==> src/rtl/pulse_gen_pkg.sv <==
// ---------------------------------------------------------------------------
// pulse_gen_pkg
// Shared definitions for the pulse/burst generator:
//   - state_t   : FSM state encoding (IDLE, DELAY, HIGH, GAP)
//   - PG_CW     : default width of the delay/length/gap fields and counter
//   - PG_RW     : default width of the repetition-count field
//   - is_last() : true when the pulse now ending is the final one of a burst
// ---------------------------------------------------------------------------
package pulse_gen_pkg;

   localparam int PG_CW = 16;
   localparam int PG_RW = 8;

   typedef enum logic [1:0] {
      ST_IDLE  = 2'd0,
      ST_DELAY = 2'd1,
      ST_HIGH  = 2'd2,
      ST_GAP   = 2'd3
   } state_t;

   // A continuous burst never has a last pulse; otherwise the pulse that ends
   // with one repetition remaining is the last.
   function automatic logic is_last(input logic [31:0] rem, input logic continuous);
      return !continuous && (rem == 32'd1);
   endfunction

endpackage

==> src/rtl/pulse_cnt_dn.sv <==
// ---------------------------------------------------------------------------
// pulse_cnt_dn
// Loadable down-counter that saturates at zero.
// Ports:
//   i_clk      : clock, posedge
//   i_rstn     : asynchronous active-low reset (counter -> 0)
//   i_load     : load i_load_val (has priority over i_en)
//   i_load_val : value to load
//   i_en       : decrement by one when the count is non-zero
//   o_zero     : count is zero
// ---------------------------------------------------------------------------
module pulse_cnt_dn
   import pulse_gen_pkg::*;
#(
   parameter int CW = PG_CW
) (
   input  logic          i_clk,
   input  logic          i_rstn,
   input  logic          i_load,
   input  logic [CW-1:0] i_load_val,
   input  logic          i_en,
   output logic          o_zero
);

   logic [CW-1:0] r_cnt;

   always_ff @(posedge i_clk or negedge i_rstn) begin
      if (!i_rstn) begin
         r_cnt <= '0;
      end else if (i_load) begin
         r_cnt <= i_load_val;
      end else if (i_en && (r_cnt != '0)) begin
         r_cnt <= r_cnt - CW'(1);
      end
   end

   assign o_zero = (r_cnt == '0);

endmodule

==> src/rtl/pulse_gen.sv <==
// ---------------------------------------------------------------------------
// pulse_gen
// Programmable single-channel pulse/burst generator. A start strobe latches
// the configuration, waits i_dly cycles, then emits i_reps pulses of i_len
// high cycles separated by i_gap low cycles (i_reps=0: run until i_abort).
// Ports:
//   i_clk    : clock, posedge
//   i_rstn   : asynchronous active-low reset
//   i_start  : 1-cycle start strobe, accepted only when idle
//   i_abort  : stop immediately, no done; beats i_start
//   i_dly    : cycles from the start edge to the first pulse rise
//   i_len    : high cycles per pulse (0: no pulse at all)
//   i_gap    : low cycles between pulses (0: pulses merge)
//   i_reps   : pulse count (0: continuous)
//   o_pulse  : registered pulse output
//   o_busy   : FSM not idle
//   o_done   : registered 1-cycle strobe on normal completion
// ---------------------------------------------------------------------------
module pulse_gen
   import pulse_gen_pkg::*;
#(
   parameter int CW = PG_CW,
   parameter int RW = PG_RW
) (
   input  logic          i_clk,
   input  logic          i_rstn,
   input  logic          i_start,
   input  logic          i_abort,
   input  logic [CW-1:0] i_dly,
   input  logic [CW-1:0] i_len,
   input  logic [CW-1:0] i_gap,
   input  logic [RW-1:0] i_reps,
   output logic          o_pulse,
   output logic          o_busy,
   output logic          o_done
);

   state_t        r_state;
   state_t        w_state_next;
   logic          r_pulse;
   logic          w_pulse_next;
   logic          r_done;
   logic          w_done_next;
   logic [RW-1:0] r_rem;
   logic [RW-1:0] w_rem_next;
   logic [CW-1:0] r_len;
   logic [CW-1:0] r_gap;
   logic [RW-1:0] r_reps;
   logic          w_latch;
   logic          w_cnt_load;
   logic [CW-1:0] w_cnt_load_val;
   logic          w_cnt_en;
   logic          w_cnt_zero;
   logic          w_cont;
   logic          w_last;

   pulse_cnt_dn #(.CW(CW)) u_cnt (
      .i_clk      (i_clk),
      .i_rstn     (i_rstn),
      .i_load     (w_cnt_load),
      .i_load_val (w_cnt_load_val),
      .i_en       (w_cnt_en),
      .o_zero     (w_cnt_zero)
   );

   assign w_cont = (r_reps == '0);
   assign w_last = is_last(32'(r_rem), w_cont);

   always_comb begin
      w_state_next   = r_state;
      w_pulse_next   = r_pulse;
      w_done_next    = 1'b0;
      w_rem_next     = r_rem;
      w_latch        = 1'b0;
      w_cnt_load     = 1'b0;
      w_cnt_load_val = '0;
      w_cnt_en       = 1'b0;

      if (i_abort) begin
         // Loading zero clears the counter along with everything else.
         w_state_next = ST_IDLE;
         w_pulse_next = 1'b0;
         w_rem_next   = '0;
         w_cnt_load   = 1'b1;
      end else begin
         unique case (r_state)
            ST_IDLE: begin
               if (i_start) begin
                  w_latch    = 1'b1;
                  w_rem_next = i_reps;
                  if (i_dly != '0) begin
                     w_state_next   = ST_DELAY;
                     w_cnt_load     = 1'b1;
                     w_cnt_load_val = i_dly - CW'(1);
                  end else if (i_len != '0) begin
                     w_state_next   = ST_HIGH;
                     w_pulse_next   = 1'b1;
                     w_cnt_load     = 1'b1;
                     w_cnt_load_val = i_len - CW'(1);
                  end else begin
                     w_done_next = 1'b1;
                  end
               end
            end
            ST_DELAY: begin
               if (!w_cnt_zero) begin
                  w_cnt_en = 1'b1;
               end else if (r_len != '0) begin
                  w_state_next   = ST_HIGH;
                  w_pulse_next   = 1'b1;
                  w_cnt_load     = 1'b1;
                  w_cnt_load_val = r_len - CW'(1);
               end else begin
                  w_state_next = ST_IDLE;
                  w_done_next  = 1'b1;
               end
            end
            ST_HIGH: begin
               if (!w_cnt_zero) begin
                  w_cnt_en = 1'b1;
               end else if (w_last) begin
                  w_state_next = ST_IDLE;
                  w_pulse_next = 1'b0;
                  w_done_next  = 1'b1;
               end else begin
                  // Continuous mode keeps rem at its loaded value of zero.
                  if (!w_cont) begin
                     w_rem_next = r_rem - RW'(1);
                  end
                  w_cnt_load = 1'b1;
                  if (r_gap == '0) begin
                     w_cnt_load_val = r_len - CW'(1);
                  end else begin
                     w_state_next   = ST_GAP;
                     w_pulse_next   = 1'b0;
                     w_cnt_load_val = r_gap - CW'(1);
                  end
               end
            end
            ST_GAP: begin
               if (!w_cnt_zero) begin
                  w_cnt_en = 1'b1;
               end else begin
                  w_state_next   = ST_HIGH;
                  w_pulse_next   = 1'b1;
                  w_cnt_load     = 1'b1;
                  w_cnt_load_val = r_len - CW'(1);
               end
            end
            default: begin
               w_state_next = ST_IDLE;
               w_pulse_next = 1'b0;
            end
         endcase
      end
   end

   always_ff @(posedge i_clk or negedge i_rstn) begin
      if (!i_rstn) begin
         r_state <= ST_IDLE;
         r_pulse <= 1'b0;
         r_done  <= 1'b0;
         r_rem   <= '0;
         r_len   <= '0;
         r_gap   <= '0;
         r_reps  <= '0;
      end else begin
         r_state <= w_state_next;
         r_pulse <= w_pulse_next;
         r_done  <= w_done_next;
         r_rem   <= w_rem_next;
         if (w_latch) begin
            r_len  <= i_len;
            r_gap  <= i_gap;
            r_reps <= i_reps;
         end
      end
   end

   assign o_pulse = r_pulse;
   assign o_done  = r_done;
   assign o_busy  = (r_state != ST_IDLE);

endmodule

==> config.mk <==
export PLATFORM = ihp-sg13g2
export DESIGN_NAME = pulse_gen
export DESIGN_NICKNAME = d
export VERILOG_FILES = /design/src/rtl/pulse_gen_pkg.sv /design/src/rtl/pulse_cnt_dn.sv /design/src/rtl/pulse_gen.sv
export SDC_FILE = /design/constraint.sdc
export NUM_CORES = 1
export LEC_CHECK = 0
export ABC_AREA = 1
export BUFFER_PORTS_ARGS = -buffer_cell sg13g2_buf_4
export CAP_MARGIN = 10
export CORE_UTILIZATION = 50
export CTS_CLUSTER_SIZE = 7
export DETAILED_ROUTE_END_ITERATION = 8
export GPL_TIMING_DRIVEN = 1
export HOLD_SLACK_MARGIN = 0.1
export MAX_ROUTING_LAYER = Metal4
export PLACE_DENSITY_LB_ADDON = 0.2
export SETUP_SLACK_MARGIN = 0.15
export SLEW_MARGIN = 20
export SYNTH_ARGS = -nofsm -noshare
export SYNTH_HDL_FRONTEND = slang
export SYNTH_SLANG_ARGS = --single-unit
==> constraint.sdc <==
create_clock -name i_clk -period 3.9 [get_ports i_clk]
set_clock_uncertainty 0.2 [all_clocks]
set_input_delay 0.39 -clock i_clk [delete_from_list [all_inputs] [get_ports i_clk]]
set_output_delay 0.39 -clock i_clk [all_outputs]
set_load 0.05 [all_outputs]
**Word-level counts from Yosys, hierarchy flattened**

Index checks and enable logic that the tools add are counted.

- Memories kept: 0
- Bits in read-only memories: 0
- Output and inout port bits: 3
- RAM bits: 0
- Flip-flop bits (word level): 68
- Logic and storage cells: 113
- Latch bits: 0

- Multiply operators: 0
- Shifts and indexed selects: 0
- $add $sub $neg: 6
- $lt $le $gt $ge: 0
- Divide/modulo/power cells: 0
- Reduce and logical (&&, ||, !) cells: 18
- Bitwise logic cells: 0
- Eq/ne operators: 15
- Muxes and demuxes: 66

Operators with widths:

| operator | count |
|---|---|
| 2-to-1 mux 16 bit | 12 |
| subtractor 16 x 1 -> 16 bit (second input constant) | 5 |
| case mux 16 bit (4 select lines) | 1 |
| nonzero test 16 bit | 4 |
| 2-to-1 mux 8 bit | 5 |
| 2-to-1 mux 1 bit | 33 |
| logical NOT 16 bit | 2 |
| != test 3 bit (second input constant) | 9 |
| 2-to-1 mux 2 bit | 10 |
| case mux 8 bit (2 select lines) | 1 |
| equality test 8 x 1 -> 1 bit (second input constant) | 1 |
| logical NOT 8 bit | 1 |
| != test 4 bit (second input constant) | 2 |
| case mux 1 bit (4 select lines) | 2 |
| case mux 2 bit (4 select lines) | 1 |
| AND reduction 8 bit | 1 |
| subtractor 8 x 1 -> 8 bit (second input constant) | 1 |
| AND reduction 6 bit | 1 |
| AND reduction 5 bit | 1 |
| equality test 2 bit (second input constant) | 2 |
| nonzero test 2 bit | 2 |
| case mux 1 bit (3 select lines) | 1 |
| nonzero test 3 bit | 1 |
| OR reduction 3 bit | 1 |
| other kinds (4) | 5 |

**Longest topological paths before layout**

Gate-level depths: netlist of the first run.

- Depth after elaboration: 8
- Depth in mapped cells: 20
- Gate-level depth less buffers: 20

**Hierarchy**

Synthesis of the first run repeated with hierarchy kept, for this count alone.

- Cell total of the unflattened synthesis: 726
- Area, all modules: 9151.6 sq um

Modules (own cells, without submodules):

| module | instances | sequential area each (sq um) | cells an instance | area each (sq um) |
|---|---|---|---|---|
| pulse_gen | 1 | 2547.4 | 566 | 7168.5 |
| pulse_cnt_dn | 1 | 783.8 | 160 | 1983.1 |

**Worst setup path before layout of the first run**

Ideal clock, no wire load.

- Kind: input-to-reg
- Start point: input i_dly[0]
- End point: register u_cnt.r_cnt[10]
- Setup time: 123 ps
- Stages: 15
- Buffers on the path: 3
- Data required time: 3577 ps
- Data arrival time: 2094 ps
- Slack: 1483 ps
- Cells stage by stage: nor2_2 -> nand4_1 -> nor3_2 -> nand4_1 -> nor3_2 -> nand3_1 -> buf_2 -> nor3_2 -> a21oi_2 -> nor2_2 -> nand3_1 -> buf_8 -> buf_8 -> nor2_1 -> a21oi_1

- Word-level cells in the longest chain between the ends: 6
- Elaborated cells between the ends (all ways): 12
- Those cells by class: add/sub (1); mux (9); reduce/logical (2)

Ends and longest elaborated chain:

| what | RTL line | text |
|---|---|---|
| start, declared | pulse_gen.sv:29 | `input logic [CW-1:0] i_dly,` |
| subtractor 16 x 1 -> 16 bit / nonzero test 16 bit (equally long branches) | pulse_gen.sv:94, pulse_gen.sv:91 |  |
| 2-to-1 mux 16 bit / 2-to-1 mux 1 bit (equally long branches) | pulse_gen.sv:91 | `if (i_dly != '0) begin` |
| 2-to-1 mux 16 bit / 2-to-1 mux 1 bit (equally long branches) | pulse_gen.sv:88 | `if (i_start) begin` |
| case mux 16 bit (4 select lines) / case mux 1 bit (4 select lines) (equally long branches) | pulse_gen.sv:86 | `unique case (r_state)` |
| 2-to-1 mux 16 bit / 2-to-1 mux 1 bit (equally long branches) | pulse_gen.sv:79 | `if (i_abort) begin` |
| 2-to-1 mux 16 bit / nonzero test 2 bit (equally long branches) | - |  |
| end signal, assigned | pulse_cnt_dn.sv:31 | `r_cnt <= i_load_val;` |
| end signal, assigned | pulse_cnt_dn.sv:33 | `r_cnt <= r_cnt - CW'(1);` |
| end, declared | pulse_cnt_dn.sv:25 | `logic [CW-1:0] r_cnt;` |

Parallel ways exist; a longest one is shown, timed or not.
A chain may end at the register's enable or synchronous reset.

**Worst setup path after layout of the first run**

- Start point: input i_len[0]
- End point: register u_cnt.r_cnt[3]

- Word-level cells in the longest chain between the ends: 7
- Elaborated cells between the ends (all ways): 14
- Those cells by class: add/sub (1); mux (11); reduce/logical (2)

Ends and longest elaborated chain:

| what | RTL line | text |
|---|---|---|
| start, declared | pulse_gen.sv:30 | `input logic [CW-1:0] i_len,` |
| subtractor 16 x 1 -> 16 bit / nonzero test 16 bit (equally long branches) | pulse_gen.sv:99, pulse_gen.sv:95 |  |
| 2-to-1 mux 16 bit / 2-to-1 mux 1 bit (equally long branches) | pulse_gen.sv:95 | `end else if (i_len != '0) begin` |
| 2-to-1 mux 16 bit / 2-to-1 mux 1 bit (equally long branches) | pulse_gen.sv:91 |  |
| 2-to-1 mux 16 bit / 2-to-1 mux 1 bit (equally long branches) | pulse_gen.sv:88 |  |
| case mux 16 bit (4 select lines) / case mux 1 bit (4 select lines) (equally long branches) | pulse_gen.sv:86 |  |
| 2-to-1 mux 16 bit / 2-to-1 mux 1 bit (equally long branches) | pulse_gen.sv:79 |  |
| 2-to-1 mux 16 bit / nonzero test 2 bit (equally long branches) | - |  |

Parallel ways exist; a longest one is shown, timed or not.

==> run_results.csv, run 1 <==
group,metric,value,unit
placement,gp_congestion,0.660,
setup_path,cp.arrival,2.98,ns
yosys,synth_xor_area_share,6.28,%
route,drc_errors,0,
global_route,grt_pass1_wl,29.3,mm
route,top_layer,"Metal4",
clock_network,cts-hold-fix-buffers,42,
sta,finalSetupViolCount,0,
setup_path,required,3.91,ns
global_route,grt_use_total,12.5,%
layout,fill_cells,904,
sta,final.min_clock_period,2.97,ns
clock_network,cts_buffers,17,
sta,fin_crit_sh,76.1,%
floorplan,start_util,51.8,%
setup_path,worst_setup_path_end_kind,"flip-flop",
sta,rsz0062_at_grt,"no",
sta,finalHoldViolCount,0,
route,vias_per_cell,5.75,
setup_path,crit_cells,15,
pwr,power.density,272,nW/um^2
setup_path,crit_path_max_incr_delay,0.37,ns
worst_hold_path,hold_class,"flip-flop to flip-flop",
clock_network,cts_htree_levels,4,
floorplan,coreArea,17000,sq um
setup_path,cp_cell_sequence,"dlygate4sd3_1 -> buf_4 -> nor2_2 -> nand4_1 -> nor3_2 -> nand4_1 -> nor3_2 -> nand3_1 -> nor3_1 -> a21oi_2 -> nor2_2 -> nand3_1 -> buf_1 -> nor2b_1 -> a21oi_1",
placement,hpwl,14.0,mm
setup_path,path_delay_family,"simple AND/OR/NAND/NOR gates",
layout,final_util,63.9,%
flow_run,cap_violations,0,
layout,area_growth,23.5,%
sta,finalSetupTns,0,ns
sta,worst_slew_pin_slew,0.341,ns
yosys,ys_seq_elements,68,
yosys,synth_cell_types,30,
route,wl_metal4,792,microns
floorplan,die_x,168,microns
yosys,synth-simple-area-share,31.4,%
floorplan,die-area,28100,sq um
global_route,grt_antenna_before_repair,0,
setup_path,path_class,"primary input to flip-flop",
yosys,syn-instance-count,686,
worst_hold_path,hold_depth,2,
route,metal3RoutedLength,8.13,mm
sta,slew_headroom,86.4,%
sta,drv_fanout,1,
clock_network,tritoncts,"done",
clock_network,ctsResizeCount,0,
outcome,outcome,"finished with violations",
clock_network,postCtsSetupRepairBufs,0,
setup_path,path_buf_inv,3,
floorplan,io-pin-count,63,
global_route,grt_max_degree,17,
yosys,post-synth-top-area-cell,"dfrbpq_1",
route,firstDrtPassIters,5,
sta,drv_slew,0,
setup_path,slowest_stage,"dlygate4sd3_1",
yosys,syn_area_per_cell,12.8,sq um
route,wirelength,17.7,mm
route,vias,4782,
yosys,synth-compound-area-share,14.0,%
clock_network,insertion_delay,0.34,ns
yosys,synthTopCellsByArea,"dfrbpq_1, nand2_1, o21ai_1",
pwr,ir_drop,3310,uV
placement,portBuffers,62,
clock_network,clockRootBuffer,"buf_4",
outcome,violations,"max-fanout violations",
global_route,grt_pass1_vias,5039,
yosys,synthMuxAreaShare,2.48,%
pwr,p_leak,450,nW
layout,nets,882,
setup_path,crit_fanout,8,
yosys,synth_top_cell_area_share,37.9,%
sta,clock.fmax,0.337,GHz
yosys,synth_comb_area_leader,"simple AND/OR/NAND/NOR gates",
floorplan,row_count,34,
clock_network,clock_path_buffers,2,
layout,layout-drive-gt1-share,13.9,%
global_route,grt-ovfl-total,0,
yosys,syn-num-nets,746,
yosys,ys_warn_count,1,
floorplan,die_h,168,microns
yosys,syn_area,8780,sq um
setup_path,cp-start-kind,"primary input",
route,wl_per_cell,21.3,microns
layout,diodes,0,
setup_path,rr_worst_depth,16,
yosys,yosysSeqAreaShare,37.9,%
clock_network,cts.sinks,68,
route,drtIter0Drc,293,
route,wl_metal2,8.81,mm
floorplan,taps,0,
route,ant_nets,0,
clock_network,clk_pin_slew,0.04,ns
==> per-stage QoR <==
stage                     total power, mW  hold slack (ns)  instance area, sq um  std cells  setup WS (ns)
final                                2.95            0.106                 10800        832          0.934
after global routing                 3.13            0.111                 10800        832          0.665
after CTS                            2.95            0.101                 10800        832          0.986
after global placement               2.35           0.0927                  9710        761           1.06
after detailed placement             2.39           0.0953                  9710        761          0.942
after floorplan                      2.17           0.0811                  8780        686           1.48
==> worst paths after layout <==
path                                                   from                           to  slack, ns
worst min-delay path            u_cnt.r_cnt[12]$_DFFE_PN0P_  u_cnt.r_cnt[12]$_DFFE_PN0P_       0.11
min in group asynchronous                            i_rstn        r_gap[11]$_DFFE_PN0P_       0.45
worst min register to register  u_cnt.r_cnt[12]$_DFFE_PN0P_  u_cnt.r_cnt[12]$_DFFE_PN0P_       0.11
worst max register to register   u_cnt.r_cnt[0]$_DFFE_PN0P_   u_cnt.r_cnt[3]$_DFFE_PN0P_       1.02
max in group asynchronous                            i_rstn  u_cnt.r_cnt[10]$_DFFE_PN0P_       2.07
worst max-delay path                               i_len[0]   u_cnt.r_cnt[3]$_DFFE_PN0P_       0.93
==> synth_stat cells, drive strengths merged <==
cell	n
dfrbpq	68
and2	3
nand2b	18
nor2	89
xnor2	33
nand3	32
o21ai	78
xor2	5
nor4	5
buf	24
nand2	143
nand4	10
inv	80
nand3b	1
mux2	12
a22oi	2
nor3	16
nor2b	12
a21oi	55
==> area by class of cell <==
class / instances / area, sq um / share of cell area (%)
multi-input combinational: 514 / 4760 / 43.9
sequential: 68 / 3330 / 30.7
timing repair buffer: 141 / 1860 / 17.1
clock buffer: 17 / 392 / 3.61
clock inverter: 12 / 65.3 / 0.602
inverter: 80 / 443 / 4.08
==> cells in the final DEF, fill, tap and decap left out, drive strengths merged, types with 16 or more instances in the layout <==
| master | synthesis | final |
|---|---|---|
| dfrbpq | 68 | 68 |
| nor2 | 89 | 89 |
| nand2 | 143 | 143 |
| xnor2 | 33 | 33 |
| buf | 24 | 116 |
| nand3 | 32 | 32 |
| a21oi | 55 | 55 |
| nand2b | 18 | 18 |
| o21ai | 78 | 78 |
| nor3 | 16 | 16 |
| inv | 80 | 92 |
| dlygate4sd3 | 0 | 42 |
==> tightest hold or removal path, stage by stage, from the launching register on <==
cell and delay [ns]:
dfrbpq_1 0.18, nor2_1 0.06, a21oi_1 0.03
==> routing by layer <==
| metal | vias to the layer above | GRT usage (%) |
|---|---|---|
| Metal2 | 2098 | 21.5 |
| Metal3 | 133 | 14.8 |
| Metal1 | 2551 | - |
| Metal5 | - | - |
| Metal4 | 0 | 0.374 |
==> state kept, by name, summed over array words and instances, names as in the netlist <==
name	cells
u_cnt.r_cnt	16
r_reps	8
r_state	2
r_len	16
o_done	1
o_pulse	1
r_gap	16
r_rem	8
==> report_power, final <==
part           switching (mW)  internal (mW)  total [mW]
registers               0.143           1.38        1.52
clock network           0.212          0.318       0.530
logic                   0.505          0.389       0.894
==> logic make-up (layout without fill, tap and decap cells) <==
kind of cell	after synthesis	count (layout)
XOR/XNOR	38	38
AND/OR/NAND/NOR	329	329
flip-flops	68	68
multiplexers	12	12
buffers and inverters	104	250
AO/OA/AOI/OAI	135	135
Power figures use the tool's default switching activity.
==> run 2, diff against run 1 <==
Settings changed: ABC_AREA 1 to 0.
Clock period 3.9 ns to 2.9 ns, I/O delays scaled along.
==> run 2 against run 1 <==
  * First-iteration DRC count increased by 6.5%
  * Sequential power increased by 42%
  * Area after synthesis increased by 3.1%
  * Setup slack got worse by 0.49 ns
  * Routed wire length increased by 20%
  * Non-clock buffer count decreased by 5
  * Sequential share of layout area decreased by 0.18 points
  * Final area increased by 0.59%
  * Utilization decreased by 2.4 points
  * Register-to-register slack got worse by 0.34 ns
  * Total power increased by 48%
  * The run still ends with max-fanout violations unresolved
  * Via count increased by 6.9%
==> run_results.csv, run 2 <==
group,metric,value,unit
layout,mostFrequentLayoutCells,"dfrbpq_1, buf_4, o21ai_1",
clock_network,cts_htree_levels,4,
global_route,grt_max_degree,17,
layout,nets,786,
yosys,synth-simple-area-share,29.9,%
setup_path,worst_setup_path_end_kind,"flip-flop",
yosys,synth_common_cells,"dfrbpq_1, o21ai_1, nor3_1",
floorplan,coreArea,17700,sq um
pwr,power.density,400,nW/um^2
clock_network,clockRootBuffer,"buf_4",
sta,worst_slack,0.446,ns
sta,slew_headroom,83.4,%
yosys,synth_top_cell_area_share,36.8,%
route,ant_nets,0,
route,vias_per_cell,6.94,
floorplan,row_count,35,
global_route,grt_pass1_vias,5036,
floorplan,die_h,170,microns
placement,pre_cts_slack,0.481,ns
clock_network,clock_path_buffers,2,
route,wl_per_cell,28.9,microns
layout,layout_commonest_cell,"dfrbpq_1",
yosys,syn_area,9050,sq um
setup_path,path_class,"primary input to flip-flop",
global_route,grt_antenna_before_repair,0,
yosys,ys_seq_elements,68,
global_route,grt_pass1_wl,33.0,mm
global_route,grt-ovfl-total,0,
route,vias,5111,
route,firstDrtPassIters,4,
sta,clock.fmax,0.407,GHz
yosys,syn-instance-count,616,
placement,hpwl,16.3,mm
flow_run,cap_violations,0,
clock_network,tritoncts,"done",
floorplan,die-area,28700,sq um
yosys,ys_warn_count,1,
yosys,synth-main-ff-cell,"dfrbpq_1",
outcome,violations,"max-fanout violations",
yosys,yosysSeqAreaShare,36.8,%
clock_network,insertion_delay,0.34,ns
placement,gp_congestion,0.700,
sta,finalSetupViolCount,0,
sta,finalSetupTns,0,ns
route,drtIter0Drc,312,
sta,rsz0062_at_grt,"no",
sta,final.min_clock_period,2.45,ns
setup_path,cp-start-kind,"primary input",
yosys,synth_xor_area_share,4.97,%
yosys,post-synth-top-area-cell,"dfrbpq_1",
layout,instances_no_fill,736,
layout,layout-drive-gt1-share,12.6,%
sta,drv_fanout,1,
yosys,synthTopCellsByArea,"dfrbpq_1, mux2_1, o21ai_1",
layout,final_util,61.6,%
yosys,synth_cell_types,34,
layout,area_growth,20.5,%
clock_network,cts.sinks,68,
yosys,syn_area_per_cell,14.7,sq um
yosys,syn-num-nets,676,
clock_network,cts_buffers,17,
placement,place_inst,665,
floorplan,start_util,51.1,%
placement,portBuffers,62,
layout,reg.largest.list,"r_gap x16, r_len x16, u_cnt.r_cnt x16",
sta,fin_crit_sh,84.6,%
layout,diodes,0,
setup_path,required,2.90,ns
floorplan,die_x,170,microns
clock_network,clk_pin_slew,0.03,ns
yosys,synth.most_common_cell,"dfrbpq_1",
setup_path,crit_fanout,7,
pwr,ir_drop,5890,uV
sta,drv_slew,0,
pwr,p_leak,500,nW
outcome,outcome,"finished with violations",
clock_network,ctsResizeCount,0,
yosys,synth_comb_area_leader,"simple AND/OR/NAND/NOR gates",
global_route,grt_use_total,14.0,%
floorplan,taps,0,
yosys,synthMuxAreaShare,8.02,%
yosys,synth-compound-area-share,14.4,%
sta,finalHoldViolCount,0,
route,wirelength,21.3,mm
setup_path,cp.arrival,2.45,ns
sta,worst_slew_pin_slew,0.416,ns
floorplan,io-pin-count,63,
worst_hold_path,hold_class,"flip-flop to flip-flop",
route,drc_errors,0,
## run 2: changes by cell type after synthesis, sizes merged, moves of 18 or more
| cell | delta |
|---|---|
| a21oi | -24 |
| a221oi | +21 |
| buf | +21 |
| inv | -58 |
| mux2 | +28 |
| nand2 | -106 |
| nor2 | -43 |
| nor3 | +32 |
| nor4 | +29 |
| o21ai | -18 |
## run 2: worst max-delay path: stages
cell           delay, ns
dlygate4sd3_1       0.37
buf_4               0.10
nor4_2              0.33
and4_1              0.23
nand4_1             0.23
a21o_1              0.25
nor2_2              0.19
buf_1               0.22
a221oi_1            0.12
nor3_1              0.11
## run 2: routing by layer
layer,vias to the layer above,GRT usage (%),wire length (microns)
Metal2,2382,26.2,10700
Metal1,2512,-,-
Metal5,-,-,0
Metal3,217,15.1,9150
Metal4,0,0.476,1480
## run 2: cells by family after synthesis
kind of cell	after synthesis
buf+inv	67
flops	68
mux	40
simple gates	284
xor+xnor	31
compound gates	126
## run 2: where the power goes
part | internal, mW | switching, mW | total (mW)
combinational | 0.663 | 0.811 | 1.47
sequential | 1.85 | 0.312 | 2.16
clock | 0.428 | 0.298 | 0.726
total | 2.94 | 1.42 | 4.36
## run 2: final cells by class
class / instances / area, sq um
fillers: 915 / 6810
clock inverters: 12 / 65.3
multi-input cells: 481 / 5190
repair buffers: 136 / 1820
inverters: 22 / 120
flip-flops and latches: 68 / 3330
clock buffers: 17 / 392
## run 2: path summary, 6_finish.rpt
path | endpoint | cells after the start | startpoint | slack (ns)
hold reg to reg | u_cnt.r_cnt[15]$_DFFE_PN0P_ | 2 | u_cnt.r_cnt[15]$_DFFE_PN0P_ | 0.11
max in group asynchronous | o_done$_DFF_PN0_ | 5 | i_rstn | 1.44
setup reg to reg | u_cnt.r_cnt[4]$_DFFE_PN0P_ | 8 | u_cnt.r_cnt[2]$_DFFE_PN0P_ | 0.68
hold / removal | u_cnt.r_cnt[15]$_DFFE_PN0P_ | 2 | u_cnt.r_cnt[15]$_DFFE_PN0P_ | 0.11
setup / recovery | u_cnt.r_cnt[3]$_DFFE_PN0P_ | 10 | i_len[0] | 0.45
min in group asynchronous | r_gap[6]$_DFFE_PN0P_ | 2 | i_rstn | 0.33
## run 2: metrics by stage
stage                     total power, mW  hold slack, ns  instance area [sq um]
after floorplan                      3.19          0.0667                   9050
after global placement               3.54          0.0875                   9770
after detailed placement             3.57          0.0967                   9770
after CTS                            4.33           0.108                  10900
after global routing                 4.59           0.122                  10900
final                                4.36           0.107                  10900
## run 2: repair_timing
item | CTS | global route
endpoints found under the hold margin | 59 | 0
setup buffers | 0 | 0
hold buffers | 42 | 0
==> run 3, diff against run 2 <==
Settings changed: ABC_AREA 0 to 1.
Clock period 2.9 ns to 2.1 ns, I/O delays scaled along.
==> run 3 against run 2 <==
  * The run ends with max-fanout violations, negative setup slack unresolved
  * Combinational power is 57% higher
  * Sequential power increased by 31%
  * Die area shrank 2.4%
  * Clock power grew 35%
  * Utilization increased by 13 points
  * Sequential cell count is the same
  * Routed wire length down 0.45%
  * Count of clock-buffer cells in the layout did not move
  * Total power increased by 40%
  * First-iteration DRC count increased by 28%
==> run_results.csv, run 3 (same netlist as run 1, synthesis figures left out) <==
group,metric,value,unit
outcome,outcome,"finished with violations",
outcome,violations,"max-fanout violations, negative setup slack",
route,drc_errors,0,
route,wl_per_cell,21.6,microns
setup_path,path_class,"flip-flop to flip-flop",
layout,layout_commonest_cell,"buf_1",
floorplan,row_count,34,
route,wl_metal2,11.1,mm
setup_path,crit_fanout,2,
worst_hold_path,hold_depth,2,
clock_network,clk_pin_slew,0.03,ns
route,metal3RoutedLength,9.20,mm
layout,area_growth,43.4,%
flow_run,cap_violations,0,
layout,mostFrequentLayoutCells,"buf_1, inv_1, nand2_1",
worst_hold_path,min_from,"r_reps[2]$_DFFE_PN0P_",
layout,layout-drive-gt1-share,23.6,%
route,drtIter0Drc,400,
placement,portBuffers,62,
setup_path,worstReg2RegEnd,"u_cnt.r_cnt[3]$_DFFE_PN0P_",
route,wirelength,21.2,mm
pwr,switching_share,30.8,%
setup_path,slowest_stage,"dfrbpq_2",
route,wl_metal4,919,microns
pwr,power.total,6.12,mW
pwr,netSwitchingPower,1.88,mW
setup_path,path_delay_family,"buffers and inverters",
layout,reg.largest.list,"r_gap x16, r_len x16, u_cnt.r_cnt x16",
layout,instances_no_fill,979,
pwr,ir_drop,7760,uV
route,ant_nets,0,
route,vias,5482,
setup_path,rr_startpoint,"r_len[0]$_DFFE_PN0P_",
setup_path,crit_path_max_incr_delay,0.20,ns
sta,clock.fmax,0.405,GHz
layout,nets,1029,
sta,rsz0062_at_grt,"yes",
sta,slew_headroom,89.2,%
setup_path,rr_worst_depth,26,
pwr,p_leak,378,nW
sta,worst_slack,-0.368,ns
floorplan,start_util,51.8,%
sta,final.min_clock_period,2.47,ns
global_route,grt_antenna_before_repair,0,
setup_path,cp.arrival,2.48,ns
floorplan,io-pin-count,63,
pwr,p_comb_share,37.7,%
clock_network,tritoncts,"done",
placement,hpwl,15.1,mm
setup_path,worst_setup_path_end_kind,"flip-flop",
setup_path,rrSetupSlack,-0.37,ns
global_route,grt_pass1_wl,32.4,mm
global_route,grt_use_total,13.7,%
pwr,clkPwrFrac,16.0,%
setup_path,path_buf_inv,19,
floorplan,coreArea,17000,sq um
placement,pre_cts_slack,-0.129,ns
layout,diodes,0,
floorplan,die-area,28100,sq um
layout,fill_cells,760,
placement,place_inst,836,
sta,finalHoldViolCount,0,
floorplan,taps,0,
sta,fin_crit_sh,118,%
clock_network,clockRootBuffer,"buf_4",
route,vias_per_cell,5.60,
global_route,grt-ovfl-total,0,
setup_path,required,2.11,ns
setup_path,critPathMostFrequentCell,"buf_1",
sta,finalSetupViolCount,27,
floorplan,die_x,168,microns
clock_network,cts_buffers,17,
floorplan,die_h,168,microns
sta,drv_slew,0,
pwr,power.density,486,nW/um^2
sta,drv_fanout,1,
global_route,grt_max_degree,17,
setup_path,cp-start-kind,"flip-flop",
worst_hold_path,hold_class,"flip-flop to flip-flop",
pwr,seqPwrFrac,46.3,%
pwr,intPower,4.24,mW
clock_network,clock_path_buffers,2,
route,firstDrtPassIters,4,
global_route,grt_pass1_vias,5494,
layout,final_util,74.2,%
worst_hold_path,min_to,"r_reps[2]$_DFFE_PN0P_",
clock_network,insertion_delay,0.33,ns
clock_network,cts_htree_levels,4,
sta,worst_slew_pin_slew,0.271,ns
placement,gp_congestion,0.625,
clock_network,cts.sinks,68,
[run 3: cell types whose count changed in the layout (fill, tap and decap cells not counted), sizes merged, moves of 11 or more]
cell,before,now
and2,16,3
nor4,34,5
nor3,48,16
a221oi,21,0
inv,34,92
mux2,40,12
nor2,46,89
xnor2,18,33
nand2,37,143
a21oi,31,55
o21ai,60,78
or2,11,0
buf,111,258
[run 3: what timing repair did]
action / CTS / global route
cloned: 0 / 0
pin swaps: 11 / 33
endpoints found under the hold margin: 68 / 0
setup buffers: 30 / 37
setup endpoints to repair: 27 / 33
hold buffers: 47 / 0
resized for setup: 40 / 56
[run 3: how the worst max path moves through the flow]
stage                                          start                     endpoint  slack [ns]  cells past startpoint
final                           r_len[0]$_DFFE_PN0P_   u_cnt.r_cnt[3]$_DFFE_PN0P_       -0.37                     26
after global routing            r_len[0]$_DFFE_PN0P_   u_cnt.r_cnt[3]$_DFFE_PN0P_       -0.46                     26
after CTS                 u_cnt.r_cnt[2]$_DFFE_PN0P_   u_cnt.r_cnt[3]$_DFFE_PN0P_       0.001                     17
after detailed placement        r_gap[1]$_DFFE_PN0P_   u_cnt.r_cnt[2]$_DFFE_PN0P_       -0.13                     21
after global placement          r_gap[1]$_DFFE_PN0P_   u_cnt.r_cnt[3]$_DFFE_PN0P_       -0.03                     21
after floorplan                             i_dly[0]  u_cnt.r_cnt[10]$_DFFE_PN0P_       -0.13                     15
[run 3: worst reg2reg max path, stage delays in order (launching register included)]
cell and delay (ns):
dfrbpq_2 0.20, nor2_2 0.08, buf_1 0.11, buf_1 0.10, buf_1 0.07, buf_1 0.06, buf_1 0.06, buf_1 0.07
buf_1 0.07, buf_1 0.09, buf_1 0.08, buf_1 0.07, buf_1 0.06, buf_1 0.07, buf_1 0.06, buf_1 0.06
buf_1 0.08, buf_1 0.08, buf_1 0.07, buf_1 0.07, buf_1 0.09, a21oi_1 0.10, nand2b_1 0.13, nand2_2 0.05
nand2_2 0.06, nand2_2 0.05, a21oi_2 0.05
[run 3: area by class of cell]
class	count	area, sq um	area share, %
clock inverters	12	65.3	0.519
clock buffers	17	392	3.11
repair buffers	288	3270	26.0
multi-input cells	514	5080	40.3
flip-flops and latches	68	3340	26.5
inverters	80	454	3.60
[run 3: power by group through the flow]
stage	Combinational (mW)	Sequential, mW	Clock, mW
floorplan	1.28	2.79	0
global placement	1.78	2.81	0
detailed placement	1.83	2.83	0
CTS	2.00	2.82	0.999
global route	2.54	2.88	1.06
finish	2.31	2.83	0.980
[run 3: per-stage QoR]
stage          area, sq um  TNS [ns]  hold slack, ns
3_5_place_dp         10400     -1.38          0.0863
4_1_cts              12100         0           0.108
2_1_floorplan         8870     -1.79          0.0811
3_3_place_gp         10400    -0.230          0.0860
5_1_grt              12600     -6.94           0.124
6_report             12600     -2.30           0.105
[run 3: per-layer routing]
metal | part of all wire (%) | global-route usage, % | vias to the layer above
Metal1 | - | - | 2862
Metal2 | 52 | 24.6 | 2471
Metal3 | 43 | 15.8 | 149
Metal4 | 4.3 | 0.0650 | 0
Metal5 | 0 | - | -
